### config.mk
export PLATFORM = asap7
export DESIGN_NAME = sym_lane_packer
export DESIGN_NICKNAME = d
export VERILOG_FILES = /design/src/rtl/sym_lane_packer.sv
export SDC_FILE = /design/constraint.sdc
export NUM_CORES = 1
export LEC_CHECK = 0
export BUFFER_PORTS_ARGS = -buffer_cell BUFx2_ASAP7_75t_R
export CAP_MARGIN = 10
export CORE_AREA = 1 1 10.5 12.6
export CORNER = TC
export CTS_BUF_LIST = BUFx4_ASAP7_75t_R BUFx8_ASAP7_75t_R
export DETAILED_ROUTE_END_ITERATION = 6
export DIE_AREA = 0 0 11.5 13.6
export PLACE_DENSITY = 0.76
export SYNTH_ARGS = -nofsm -noshare
export SYNTH_HDL_FRONTEND = slang
export SYNTH_SLANG_ARGS = --single-unit
### constraint.sdc
# times in ps, capacitances in fF
create_clock -name clk -period 480 [get_ports clk]
set_input_delay 24 -clock clk [delete_from_list [all_inputs] [get_ports clk]]
set_output_delay 24 -clock clk [all_outputs]
set_load 1 [all_outputs]
### src/rtl/sym_lane_packer.sv
// sym_lane_packer: gathers SYM_W-bit symbols into LANES-lane words (lane 0 in the
// most significant position) and queues them in a DEPTH-entry FIFO. A word is
// committed when its last lane fills or when s_last closes it early. Unfilled
// lanes are zero.
// Optional feature macro: XZ_SCRUB_EN. When defined, X/Z symbol bits are stored as 0
// and xz_seen is a sticky flag. When undefined, symbols pass through unmodified and
// xz_seen is tied low.
module sym_lane_packer #(
  parameter int unsigned LANES = 5,
  parameter int unsigned SYM_W = 2,
  parameter int unsigned DEPTH = 4
) (
  input  logic                             clk,
  input  logic                             rst_n,
  input  logic                             s_valid,
  output logic                             s_ready,
  input  logic [SYM_W-1:0]                 s_sym,
  input  logic                             s_last,
  output logic                             m_valid,
  input  logic                             m_ready,
  output logic [LANES*SYM_W-1:0]           m_word,
  output logic [$clog2(LANES+1)-1:0]       m_count,
  output logic [$clog2(DEPTH+1)-1:0]       fifo_level,
  output logic                             xz_seen
);

  localparam int unsigned WordW = LANES * SYM_W;
  localparam int unsigned IdxW  = $clog2(LANES);
  localparam int unsigned CntW  = $clog2(LANES + 1);
  localparam int unsigned PtrW  = $clog2(DEPTH);
  localparam int unsigned LvlW  = $clog2(DEPTH + 1);

  // Assembler: the lane index is the state (0 = empty, otherwise partial)
  logic [IdxW-1:0]  r_idx;
  logic [IdxW-1:0]  w_idx_d;
  logic [WordW-1:0] r_word;
  logic [WordW-1:0] w_word_d;
  logic [WordW-1:0] w_lane_word;
  logic [CntW-1:0]  w_push_cnt;

  // FIFO storage and pointers; the extra MSB is the wrap bit
  logic [WordW-1:0] r_mem_word [DEPTH];
  logic [CntW-1:0]  r_mem_cnt  [DEPTH];
  logic [PtrW:0]    r_wr_ptr;
  logic [PtrW:0]    r_rd_ptr;
  logic [PtrW:0]    w_level;

  logic [SYM_W-1:0] w_sym;
  logic             w_sym_xz;
  logic             w_accept;
  logic             w_close;
  logic             w_push;
  logic             w_pop;
  logic             w_empty;

  // Symbol conditioning: optional X/Z scrub ahead of the lane mux
`ifdef XZ_SCRUB_EN
  always_comb begin
    w_sym    = s_sym;
    w_sym_xz = 1'b0;
    for (int b = 0; b < SYM_W; b++) begin
      if ($isunknown(s_sym[b])) begin
        w_sym[b] = 1'b0;
        w_sym_xz = 1'b1;
      end
    end
  end
`else
  assign w_sym    = s_sym;
  assign w_sym_xz = 1'b0;
`endif

  // Handshake decode; s_ready depends only on the FIFO level
  assign w_level    = r_wr_ptr - r_rd_ptr;
  assign fifo_level = LvlW'(w_level);
  assign s_ready    = (fifo_level != LvlW'(DEPTH));
  assign w_empty    = (r_wr_ptr == r_rd_ptr);
  assign m_valid    = !w_empty;
  assign w_accept   = s_valid && s_ready;
  assign w_pop      = m_valid && m_ready;
  assign w_close    = s_last || (r_idx == IdxW'(LANES - 1));

  // Assembler next state: place the symbol in its lane, commit or advance
  always_comb begin
    w_lane_word = r_word;
    for (int k = 0; k < LANES; k++) begin
      if (r_idx == IdxW'(k)) begin
        w_lane_word[(LANES-1-k)*SYM_W +: SYM_W] = w_sym;
      end
    end
    w_push_cnt = CntW'(r_idx) + CntW'(1);
    w_idx_d    = r_idx;
    w_word_d   = r_word;
    w_push     = 1'b0;
    if (w_accept) begin
      if (w_close) begin
        w_push   = 1'b1;
        w_idx_d  = '0;
        w_word_d = '0;
      end else begin
        w_idx_d  = r_idx + IdxW'(1);
        w_word_d = w_lane_word;
      end
    end
  end

  // Assembler state register
  always_ff @(posedge clk or negedge rst_n) begin
    if (!rst_n) begin
      r_idx  <= '0;
      r_word <= '0;
    end else begin
      r_idx  <= w_idx_d;
      r_word <= w_word_d;
    end
  end

  // FIFO storage and pointers; push and pop may happen on the same edge
  always_ff @(posedge clk or negedge rst_n) begin
    if (!rst_n) begin
      r_wr_ptr <= '0;
      r_rd_ptr <= '0;
      for (int i = 0; i < DEPTH; i++) begin
        r_mem_word[i] <= '0;
        r_mem_cnt[i]  <= '0;
      end
    end else begin
      if (w_push) begin
        r_mem_word[r_wr_ptr[PtrW-1:0]] <= w_lane_word;
        r_mem_cnt[r_wr_ptr[PtrW-1:0]]  <= w_push_cnt;
        r_wr_ptr                       <= r_wr_ptr + 1'b1;
      end
      if (w_pop) begin
        r_rd_ptr <= r_rd_ptr + 1'b1;
      end
    end
  end

  // Head read is combinational and forced to zero while the FIFO is empty
  always_comb begin
    m_word  = '0;
    m_count = '0;
    if (m_valid) begin
      m_word  = r_mem_word[r_rd_ptr[PtrW-1:0]];
      m_count = r_mem_cnt[r_rd_ptr[PtrW-1:0]];
    end
  end

`ifdef XZ_SCRUB_EN
  logic r_xz_seen;

  // Sticky unknown-symbol flag, cleared only by reset
  always_ff @(posedge clk or negedge rst_n) begin
    if (!rst_n) begin
      r_xz_seen <= 1'b0;
    end else if (w_accept && w_sym_xz) begin
      r_xz_seen <= 1'b1;
    end
  end

  assign xz_seen = r_xz_seen;
`else
  assign xz_seen = 1'b0;
`endif

endmodule

Word level (Yosys, flattened, before mapping)

Cells that the tools add are included.

Register bits after elaboration: 71
Bits of input ports: 7
Output and inout bits: 19

$add $sub $neg: 4
Bitwise operators: 2
Equality and inequality tests: 6
Mux-type cells: 23
Order comparisons: 3
Reduce and logical (&&, ||, !) cells: 6

Operators by type and width:

| cell                                                       | number |
|---|---|
| 2-to-1 mux 10 bit                                          | 5 |
| bitwise mux 40 bit                                         | 1 |
| binary-select mux 10 bit (select 2 bit)                    | 1 |
| demux 10 bit (select 2 bit)                                | 1 |
| 2-to-1 mux 3 bit                                           | 5 |
| bitwise mux 12 bit                                         | 1 |
| 2-to-1 mux 2 bit                                           | 5 |
| adder 3 x 1 -> 3 bit, second input constant                | 3 |
| binary-select mux 3 bit (select 2 bit)                     | 1 |
| demux 3 bit (select 2 bit)                                 | 1 |
| == test 3 x 2 -> 1 bit, second input constant              | 2 |
| >= comparator 3 bit, second input constant                 | 2 |
| NOT 2 -> 3 bit                                             | 2 |
| == test 3 x 1 -> 1 bit, second input constant              | 1 |
| == test 3 bit                                              | 1 |
| == test 3 bit, second input constant                       | 1 |
| logical AND 1 bit                                          | 3 |
| logical NOT 3 bit                                          | 1 |
| less-than comparator 3 x 1 -> 1 bit, second input constant | 1 |
| != test 3 bit, second input constant                       | 1 |
| subtractor 3 bit                                           | 1 |
| 2-to-1 mux 1 bit                                           | 2 |
| logical NOT 1 bit                                          | 1 |
| logical OR 1 bit                                           | 1 |

Longest topological paths before layout

Gate-level depths: netlist of run 1.

Word-level depth: 6
Mapped depth: 10
Mapped depth without buffers: 7

Worst setup path after synthesis of run 1

OpenSTA, ideal clock, no wires.

Path kind: reg2reg
Start point: register r_rd_ptr[0]
End point: register r_mem_word[22] (netlist name)
Arrival time: 351.0 ps
Period minus slack after synthesis: 375.0 ps
Path slack: 105.0 ps
Stages on the path, launching flop included: 10
Data required time: 456.0 ps
Cells stage by stage: DFFASRHQNx1 INVx1 BUFx2 NAND2x1 FAx1 AND2x2 AOI211x1 BUFx3 AND3x1 AOI21x1

Longest elaborated chain between the ends: 4

RTL lines:

| item                            | RTL line | source |
|---|---|---|
| from (decl)                     | 45       | `logic [PtrW:0] r_rd_ptr;` |
| from (signal assigned)          | 134      | `r_rd_ptr <= r_rd_ptr + 1'b1;` |
| subtractor 3 bit                | 74       | `assign w_level = r_wr_ptr - r_rd_ptr;` |
| != test 3 bit                   | 76       | `assign s_ready = (fifo_level != LvlW'(DEPTH));` |
| logical AND 1 bit               | 79       | `assign w_accept = s_valid && s_ready;` |
| 2-to-1 mux 1 bit                | 95       | `if (w_accept) begin` |
| to (signal, indexed assignment) | 129      | `r_mem_word[r_wr_ptr[PtrW-1:0]] <= w_lane_word;` |
| to (decl)                       | 42       | `logic [WordW-1:0] r_mem_word [DEPTH];` |

No other way between the ends.
A chain may end at the register's enable or synchronous reset.

Worst setup path after layout of run 1

Start point: register r_wr_ptr[0]
End point: output m_word[3]

Longest elaborated chain between the ends: 2

RTL lines:

| item                   | RTL line | source |
|---|---|---|
| from (decl)            | 44       | `logic [PtrW:0] r_wr_ptr;` |
| from (signal assigned) | 131      | `r_wr_ptr <= r_wr_ptr + 1'b1;` |
| == test 3 bit          | 77       | `assign w_empty = (r_wr_ptr == r_rd_ptr);` |
| 2-to-1 mux 10 bit      | 143      | `if (m_valid) begin` |
| to (decl)              | 21       | `output logic [LANES*SYM_W-1:0] m_word,` |

No other way between the ends.

==> results of run 1 <==
==> worst min-delay path by stage <==
stage	startpoint	end
final	rst_n	r_word[1]$_DFFE_PN0P_
after global routing	m_ready	r_rd_ptr[0]$_DFFE_PN0P_
after CTS	m_ready	r_rd_ptr[0]$_DFFE_PN0P_
after detailed placement	m_ready	r_rd_ptr[0]$_DFFE_PN0P_
after global placement	m_ready	r_rd_ptr[0]$_DFFE_PN0P_
after floorplan	rst_n	r_idx[0]$_DFFE_PN0P_
==> layout by cell type (no fill, tap or decap), types with 12 or more instances in the layout <==
cell type | netlist | final
TIEHIx1 | 1 | 71
OA21x2 | 61 | 61
OA211x2 | 26 | 26
AND3x1 | 18 | 18
INVx1 | 39 | 39
BUFx2 | 21 | 26
NAND2x1 | 61 | 61
OAI21x1 | 17 | 17
DFFASRHQNx1 | 71 | 71
AOI21x1 | 29 | 29
OR3x1 | 12 | 12
==> cell families after synthesis <==
family / count (synthesis) / share of synthesized area (%)
compound gates: 147 / 27.71
xor+xnor: 12 / 3.282
fa+ha+maj: 1 / 0.3454
buf+inv: 68 / 7.057
flops: 71 / 45.55
other cells: 2 / 0.1480
simple gates: 106 / 15.91
==> per-layer routing <==
layer / track usage [%] / wire length [um] / share of wire [%]
M6: 0 / 0 / 0
M5: 2.465 / 22 / 2.1
M3: 18.27 / 556 / 52
M7: 0 / 0 / 0
M2: 20.06 / 394 / 37
M4: 1.699 / 89 / 8.4
==> flip-flops by register name (all words and copies together), names as in the netlist <==
register    cells
r_mem_word     40
r_word         10
r_mem_cnt      12
r_wr_ptr        3
r_rd_ptr        3
r_idx           3
==> power groups by stage <==
| stage | registers, mW | clock network (mW) | logic, mW |
|---|---|---|---|
| global placement | 0.367 | 0 | 0.650 |
| global route | 0.370 | 0.122 | 0.690 |
| floorplan | 0.357 | 0 | 0.556 |
| detailed placement | 0.370 | 0 | 0.656 |
| finish | 0.364 | 0.115 | 0.656 |
| CTS | 0.364 | 0.116 | 0.659 |
==> stage by stage <==
step           util [%]  worst slack [ps]  std cells  cell area [sq um]  hold WS (ps)
6_report          61.86             56.32        581              66.30         1.749
3_5_place_dp      60.19             96.53        563              64.50         54.16
4_1_cts           61.86             55.56        581              66.30        0.4792
5_1_grt           61.86             39.33        581              66.30        0.2689
3_3_place_gp      60.19             108.0        563              64.50         53.62
2_1_floorplan         -             105.0        477              62.15         2.837
==> final cells by class <==
| class | count | area, sq um | share of cell area (%) |
|---|---|---|---|
| clock inverter | 5 | 0.3791 | 0.5718 |
| clock buffer | 11 | 1.268 | 1.913 |
| tap | 84 | 2.449 | 3.695 |
| timing repair buffer | 33 | 2.508 | 3.783 |
| inverter | 39 | 1.706 | 2.573 |
| multi-input combinational | 266 | 27.92 | 42.12 |
| tie | 72 | 3.149 | 4.750 |
| sequential | 71 | 26.91 | 40.60 |
==> worst max-delay path, cell delays in order, from the launching register on <==
cell	delay, ps
DFFASRHQNx1	80
NAND2x1	26
FAx1	53
AND2x2	44
NAND2x1	66
OA21x2	40
BUFx2	19
==> results.cfg, run 1 <==
[floorplanning]
core_region_area_sq_um = 107.2
io_pins = 26
die_w_um = 11.50
dieArea_sq_um = 156.4
num_rows = 42
die_y_um = 13.60
start_util_pct = 55.14

[cells_and_area]
nNetsFinal = 500
num_antenna_cells = 0
area_growth_pct = 12.19
drive_above_1_share_pct = 31.19
fill_cells = 578

[pwr]
p_sw_uw = 463.3
p_int_uw = 671.4
p_per_area_mw_per_mm2 = 17120
p_seq_share_pct = 32.1
combPwrFrac_pct = 57.8
p_leak_nw = 42.27
ir_drop_mv = 5.621
switching_share_pct = 40.83
p_clk_share_pct = 10.1
fin_total_pwr_mw = 1.135

[placement]
place.gp.congestion = 0.5349
place_hpwl_um = 754.7
port_buffers = 24

[worst_setup_path]
reg2regPathDepth = 6
worst-path-max-fanout = 17
rrSetupSlack_ps = 94
end_kind = primary output
r2r_start = r_wr_ptr[0]$_DFFE_PN0P_
cp-start-kind = flip-flop
worstSetupStartpoint = r_wr_ptr[0]$_DFFE_PN0P_
critPathRequiredTime_ps = 456
regToRegEndpoint = r_mem_word[21]$_DFFE_PN0P_
endpoint = m_word[3]
worst_ep_arrival_time_ps = 400
path_class = flip-flop to primary output

[global_route]
grt_pass1_vias = 3581
grt_pass1_wl_mm = 1.746
track_usage_pct = 8.711
overflow = 0
grt_max_degree = 55

[clock_network]
cts_resized = 0
path_clk_slew_ps = 23
post-cts-setup-buffers = 0
cts_tree = built
insertion_delay_ps = 63
cts_hold_buf = 2
htreeDepth = 3
cts_inserted_buffers = 9
cts.path.max_buffers = 2
cts_root_buf = BUFx4
clock_sinks = 71

[logic_synthesis]
syn_area_sq_um = 59.09
ys_ff_latch = 71
syn_avg_cell_area_sq_um = 0.1452
synth_largest_area_cell = DFFASRHQNx1
synthFlopType = DFFASRHQNx1
syn_inst = 407
post-synth-top-area-fraction_pct = 45.55
synthArstFlopShare_pct = 100.0
ys_types = 27
yosys-top-cells-area = DFFASRHQNx1, OA21x2, NAND2x1, AOI21x1, OA211x2
yosysWarnings = 1
synth_common_cells = DFFASRHQNx1, NAND2x1, OA21x2
yosysMostFrequentCell = DFFASRHQNx1
ys_seq_area_share_pct = 45.55

[route]
wl_mm = 1.062
vias_per_cell = 6.818
wire_per_inst_um = 1.828
num_vias = 3961
drtIter0Drc = 91
dr.pass1.iters = 2
ant_nets = 0
drc_errors = 0

[sta]
fin_crit_ps = 423.7
slew_headroom_pct = 27.00
skew_ps = 4.168
setup_viol = 0
finalSetupTns_ps = 0
max_freq_mhz = 2360
drv_slew = 0
worst-slew-pin-transition_ps = 233.6
final_hold_viol_count = 0
period_share_pct = 88.27
rsz0062_at_grt = false

[status]
status = completed

[min_path]
min_path_type = input port to asynchronous set/reset pin

[run]
drv_cap = 0
Power figures use the tool's default switching activity.
==> run 2, diff against run 1 <==
==> constraint.sdc (replaced) <==
# times in ps, capacitances in fF
create_clock -name clk -period 480 [get_ports clk]
set_input_delay 24 -clock clk [delete_from_list [all_inputs] [get_ports clk]]
set_output_delay 24 -clock clk [all_outputs]
set_load 10 [all_outputs]
==> run 2 against run 1 <==
Utilization is essentially flat; non-clock buffer count rose by 1; flip-flop and latch count unchanged; design area hardly changed; count of clock-buffer cells in the layout grew 1; cell count is 0.17% higher; die area is the same; global-route usage rose by 0.31 points; critical endpoint is now m_word[6]; clock skew decreased by 0.85 ps; fmax decreased by 4.5%; sequential share of layout area hardly changed.
==> results.cfg, run 2 (same netlist as run 1, synthesis figures left out) <==
[clock_network]
clock_sinks = 71
htreeDepth = 3
path_clk_slew_ps = 21
cts_inserted_buffers = 9
insertion_delay_ps = 63
post-cts-setup-buffers = 0
cts_tree = built
cts_root_buf = BUFx4
cts_resized = 0
cts.path.max_buffers = 2
cts_hold_buf = 2

[route]
ant_nets = 0
vias_per_cell = 6.808
wire_per_inst_um = 1.876
num_vias = 3962
drtIter0Drc = 83
wl_m2_um = 407
dr.pass1.iters = 5
wl_mm = 1.092
wl_m3_um = 565
drc_errors = 0
wl_m4_um = 87

[placement]
place_hpwl_um = 762.5
place.gp.congestion = 0.5361
port_buffers = 24
post-place-cells = 563

[sta]
rsz0062_at_grt = false
final_hold_viol_count = 0
finalSetupTns_ps = 0
setup_viol = 0
worst-slew-pin-transition_ps = 249.8
period_share_pct = 92.47
slew_headroom_pct = 21.94
max_freq_mhz = 2253
drv_slew = 0
skew_ps = 3.319
fin_crit_ps = 443.9

[global_route]
use_m3_pct = 18.99
overflow = 0
grt_busiest_layer = M2
grt_pass1_wl_mm = 1.793
grt_use_m2_pct = 20.22
grt_pass1_vias = 3616
use_m4_pct = 1.877
grt_max_degree = 55
track_usage_pct = 9.016

[worst_setup_path]
r2r_start = r_wr_ptr[0]$_DFFE_PN0P_
critPathTopFamily = simple AND/OR/NAND/NOR gates
critPathSlowestCell = DFFASRHQNx1
regToRegEndpoint = r_mem_word[21]$_DFFE_PN0P_
path_common_cell = NAND2x1
critPathRequiredTime_ps = 456
crit_chain = NAND2x1 > FAx1 > AND2x2 > NAND2x1 > OA21x2 > BUFx2
path_class = flip-flop to primary output
cp-start-kind = flip-flop
crit_buf_inv = 1
cp.depth = 6
worst_ep_arrival_time_ps = 420
slowest_delay_ps = 82
end_kind = primary output
reg2regPathDepth = 6
worst-path-max-fanout = 17
rrSetupSlack_ps = 106

[cells_and_area]
area_growth_pct = 12.24
layout_common_cells = DFFASRHQNx1, TIEHIx1, NAND2x1, OA21x2, INVx1
register_area_sq_um = 26.91
final_cell_count_no_fill = 582
multi_input_area_sq_um = 27.92
regMostFlops = r_mem_word
largest_reg_flops = 40
reg_top3 = r_mem_word (40), r_mem_cnt (12), r_word (10)
nNetsFinal = 501
fill_cells = 594
num_antenna_cells = 0
drive_above_1_share_pct = 31.33

[min_path]
min_path_type = input port to asynchronous set/reset pin

[floorplanning]
die_w_um = 11.50
core_region_area_sq_um = 107.2
die_y_um = 13.60
io_pins = 26
num_rows = 42
start_util_pct = 55.14
dieArea_sq_um = 156.4

[run]
drv_cap = 0

[status]
status = completed
-- run 2: cell types whose count changed in the layout (fill, tap and decap cells not counted) --
| cell | delta |
|---|---|
| BUFx2 | +1 |
| INVx3 | -2 |
| INVx2 | +3 |
| INVx4 | -2 |
| BUFx4 | +1 |
-- run 2: how the worst max path moves through the flow --
stage | from | endpoint
floorplan | r_rd_ptr[0]$_DFFE_PN0P_ | m_count[0]
global placement | r_wr_ptr[0]$_DFFE_PN0P_ | m_word[5]
detailed placement | r_wr_ptr[0]$_DFFE_PN0P_ | m_word[6]
CTS | r_wr_ptr[0]$_DFFE_PN0P_ | m_word[6]
global route | r_wr_ptr[0]$_DFFE_PN0P_ | m_word[4]
finish | r_wr_ptr[0]$_DFFE_PN0P_ | m_word[6]
-- run 2: metal layers --
layer / part of all wire, % / vias up
M7: 0 / -
M6: 0 / 0
M5: 2.8 / 0
M4: 8.0 / 34
M3: 52 / 197
M2: 37 / 2264
M1: - / 1467
-- run 2: cell type report --
type,count,share of cell area (%)
multi-input combinational,266,42.10
sequential,71,40.58
tie,72,4.748
timing repair buffer,34,3.891
tap,84,3.693
inverter,39,2.572
clock buffer,12,2.066
clock inverter,4,0.3517
-- run 2: metrics by stage --
stage	hold slack, ps	util, %	cell area (sq um)	worst slack [ps]
detailed placement	55.09	60.19	64.50	105.6
floorplan	2.837	-	62.15	70.73
global route	1.663	61.89	66.32	14.70
CTS	0.3916	61.82	66.25	34.58
global placement	54.51	60.19	64.50	115.4
finish	0.3055	61.89	66.32	36.15
-- run 2: worst register-to-register path: stages, from the launching register on --
cell and delay, ps:
DFFASRHQNx1 82, NAND2x1 27, FAx1 50, AND2x2 42, AOI211x1 34, NAND2x1 79
OA21x2 47
Power of run 2 is left out: the tool's default activity adds up to more than one toggle a clock period on the data nets, which glitch-free logic cannot reach.
==> run 3, diff against run 2 <==
- CORE_AREA: 1 1 10.5 12.6 -> 2 2 11.5 13.6
- DIE_AREA: 0 0 11.5 13.6 -> 0 0 13.5 15.6
==> run 3 against run 2 <==
Critical path depth rose by 2; design area about the same; fmax increased by 0.90%.
==> results.cfg, run 3 (same netlist as run 1, synthesis figures left out) <==
[cells_and_area]
drive_above_1_share_pct = 31.66
reg_top3 = r_mem_word (40), r_mem_cnt (12), r_word (10)
nNetsFinal = 502
regMostFlops = r_mem_word
largest_reg_flops = 40
num_antenna_cells = 0
layout_common_cells = DFFASRHQNx1, TIEHIx1, OA21x2
area_growth_pct = 12.31

[floorplanning]
die_w_um = 13.50
die_y_um = 15.60
num_rows = 42
core_region_area_sq_um = 106.6
io_pins = 26
dieArea_sq_um = 210.6
start_util_pct = 55.46

[route]
wire_per_inst_um = 1.904
wl_m2_um = 428
vias_per_cell = 6.760
num_vias = 3941
wl_m4_um = 87
drc_errors = 0
ant_nets = 0
dr.pass1.iters = 4
drtIter0Drc = 131
wl_mm = 1.110
wl_m3_um = 564

[clock_network]
clock_sinks = 71
htreeDepth = 3
insertion_delay_ps = 64
cts_tree = built
cts.path.max_buffers = 2
path_clk_slew_ps = 23
cts_inserted_buffers = 9
cts_root_buf = BUFx4

[worst_setup_path]
end_kind = primary output
crit_chain = BUFx3 > INVx1 > NAND2x1 > FAx1 > AND2x2 > NAND2x2 > OA21x2 > BUFx2
path_class = flip-flop to primary output
worst_ep_arrival_time_ps = 416
regToRegEndpoint = r_mem_word[20]$_DFFE_PN0P_
critPathTopFamily = simple AND/OR/NAND/NOR gates
critPathRequiredTime_ps = 456
r2r_start = r_rd_ptr[0]$_DFFE_PN0P_
worst-path-max-fanout = 17
critPathSlowestCell = DFFASRHQNx1
cp-start-kind = flip-flop
slowest_delay_ps = 58
crit_buf_inv = 3
reg2regPathDepth = 8
worstSetupStartpoint = r_rd_ptr[0]$_DFFE_PN0P_
rrSetupSlack_ps = 78

[global_route]
grt_pass1_vias = 3567
grt_max_degree = 55
grt_pass1_wl_mm = 1.817
track_usage_pct = 6.617
overflow = 0

[sta]
period_share_pct = 91.64
fin_crit_ps = 439.9
slew_headroom_pct = 26.22
worst-slew-pin-transition_ps = 236.1
max_freq_mhz = 2273
final_hold_viol_count = 0
setup_viol = 0
drv_slew = 0
finalSetupTns_ps = 0
rsz0062_at_grt = false
skew_ps = 3.769

[status]
status = completed

[run]
drv_cap = 0

[placement]
place.gp.congestion = 0.5541
place_hpwl_um = 779
port_buffers = 24

[min_path]
min_path_type = input port to asynchronous set/reset pin
run 3: cell count changes in the layout (fill, tap and decap cells not counted), sizes merged:
cell,previous run,this run
BUF,46,45
INV,43,45
run 3: timing repair:
item	4_1_cts	5_1_grt
endpoints found under the setup margin	0	13
gates resized for setup	0	1
setup buffers	0	0
hold buffers	4	0
hold endpoints to repair	2	0
run 3: worst max path at each step:
stage                     slack (ps)  cells past startpoint    endpoint
final                             40                      8   m_word[7]
after global routing              19                      8   m_word[7]
after CTS                         10                      8   m_word[7]
after detailed placement          82                      8   m_word[7]
after global placement            94                      8   m_word[5]
after floorplan                   71                      8  m_count[0]
run 3: per-stage QoR:
stage | instances | utilization (%) | cell area [sq um] | hold slack [ps] | worst slack, ps
global route | 583 | 62.29 | 66.37 | 6.491 | 19.11
floorplan | 477 | - | 62.15 | 2.837 | 70.73
detailed placement | 563 | 60.54 | 64.50 | 53.42 | 82.44
CTS | 583 | 62.23 | 66.31 | 6.254 | 10.13
finish | 583 | 62.29 | 66.37 | 3.463 | 40.13
global placement | 563 | 60.54 | 64.50 | 52.72 | 93.85
run 3: layout make-up:
type	count	area, sq um
tie cells	72	3.149
clock inverters	6	0.4228
fillers	585	40.18
flip-flops and latches	71	26.91
multi-input cells	266	27.98
clock buffers	10	1.094
inverters	39	1.706
well taps	84	2.449
repair buffers	35	2.654
run 3: layer usage:
metal | share of wire, % | global-route usage, %
M2 | 39 | 15.86
M3 | 51 | 12.88
M4 | 7.8 | 1.341
M5 | 2.7 | 2.275
M6 | 0 | 0
M7 | 0 | 0
run 3: worst reg2reg max path: stages, from the launching register on:
cell         delay, ps
DFFASRHQNx1         58
BUFx3               31
INVx1               19
NAND2x1             20
FAx1                53
AND2x2              45
AOI211x1            35
NAND2x1             78
OA21x2              47
Power of run 3 is left out for the same reason.
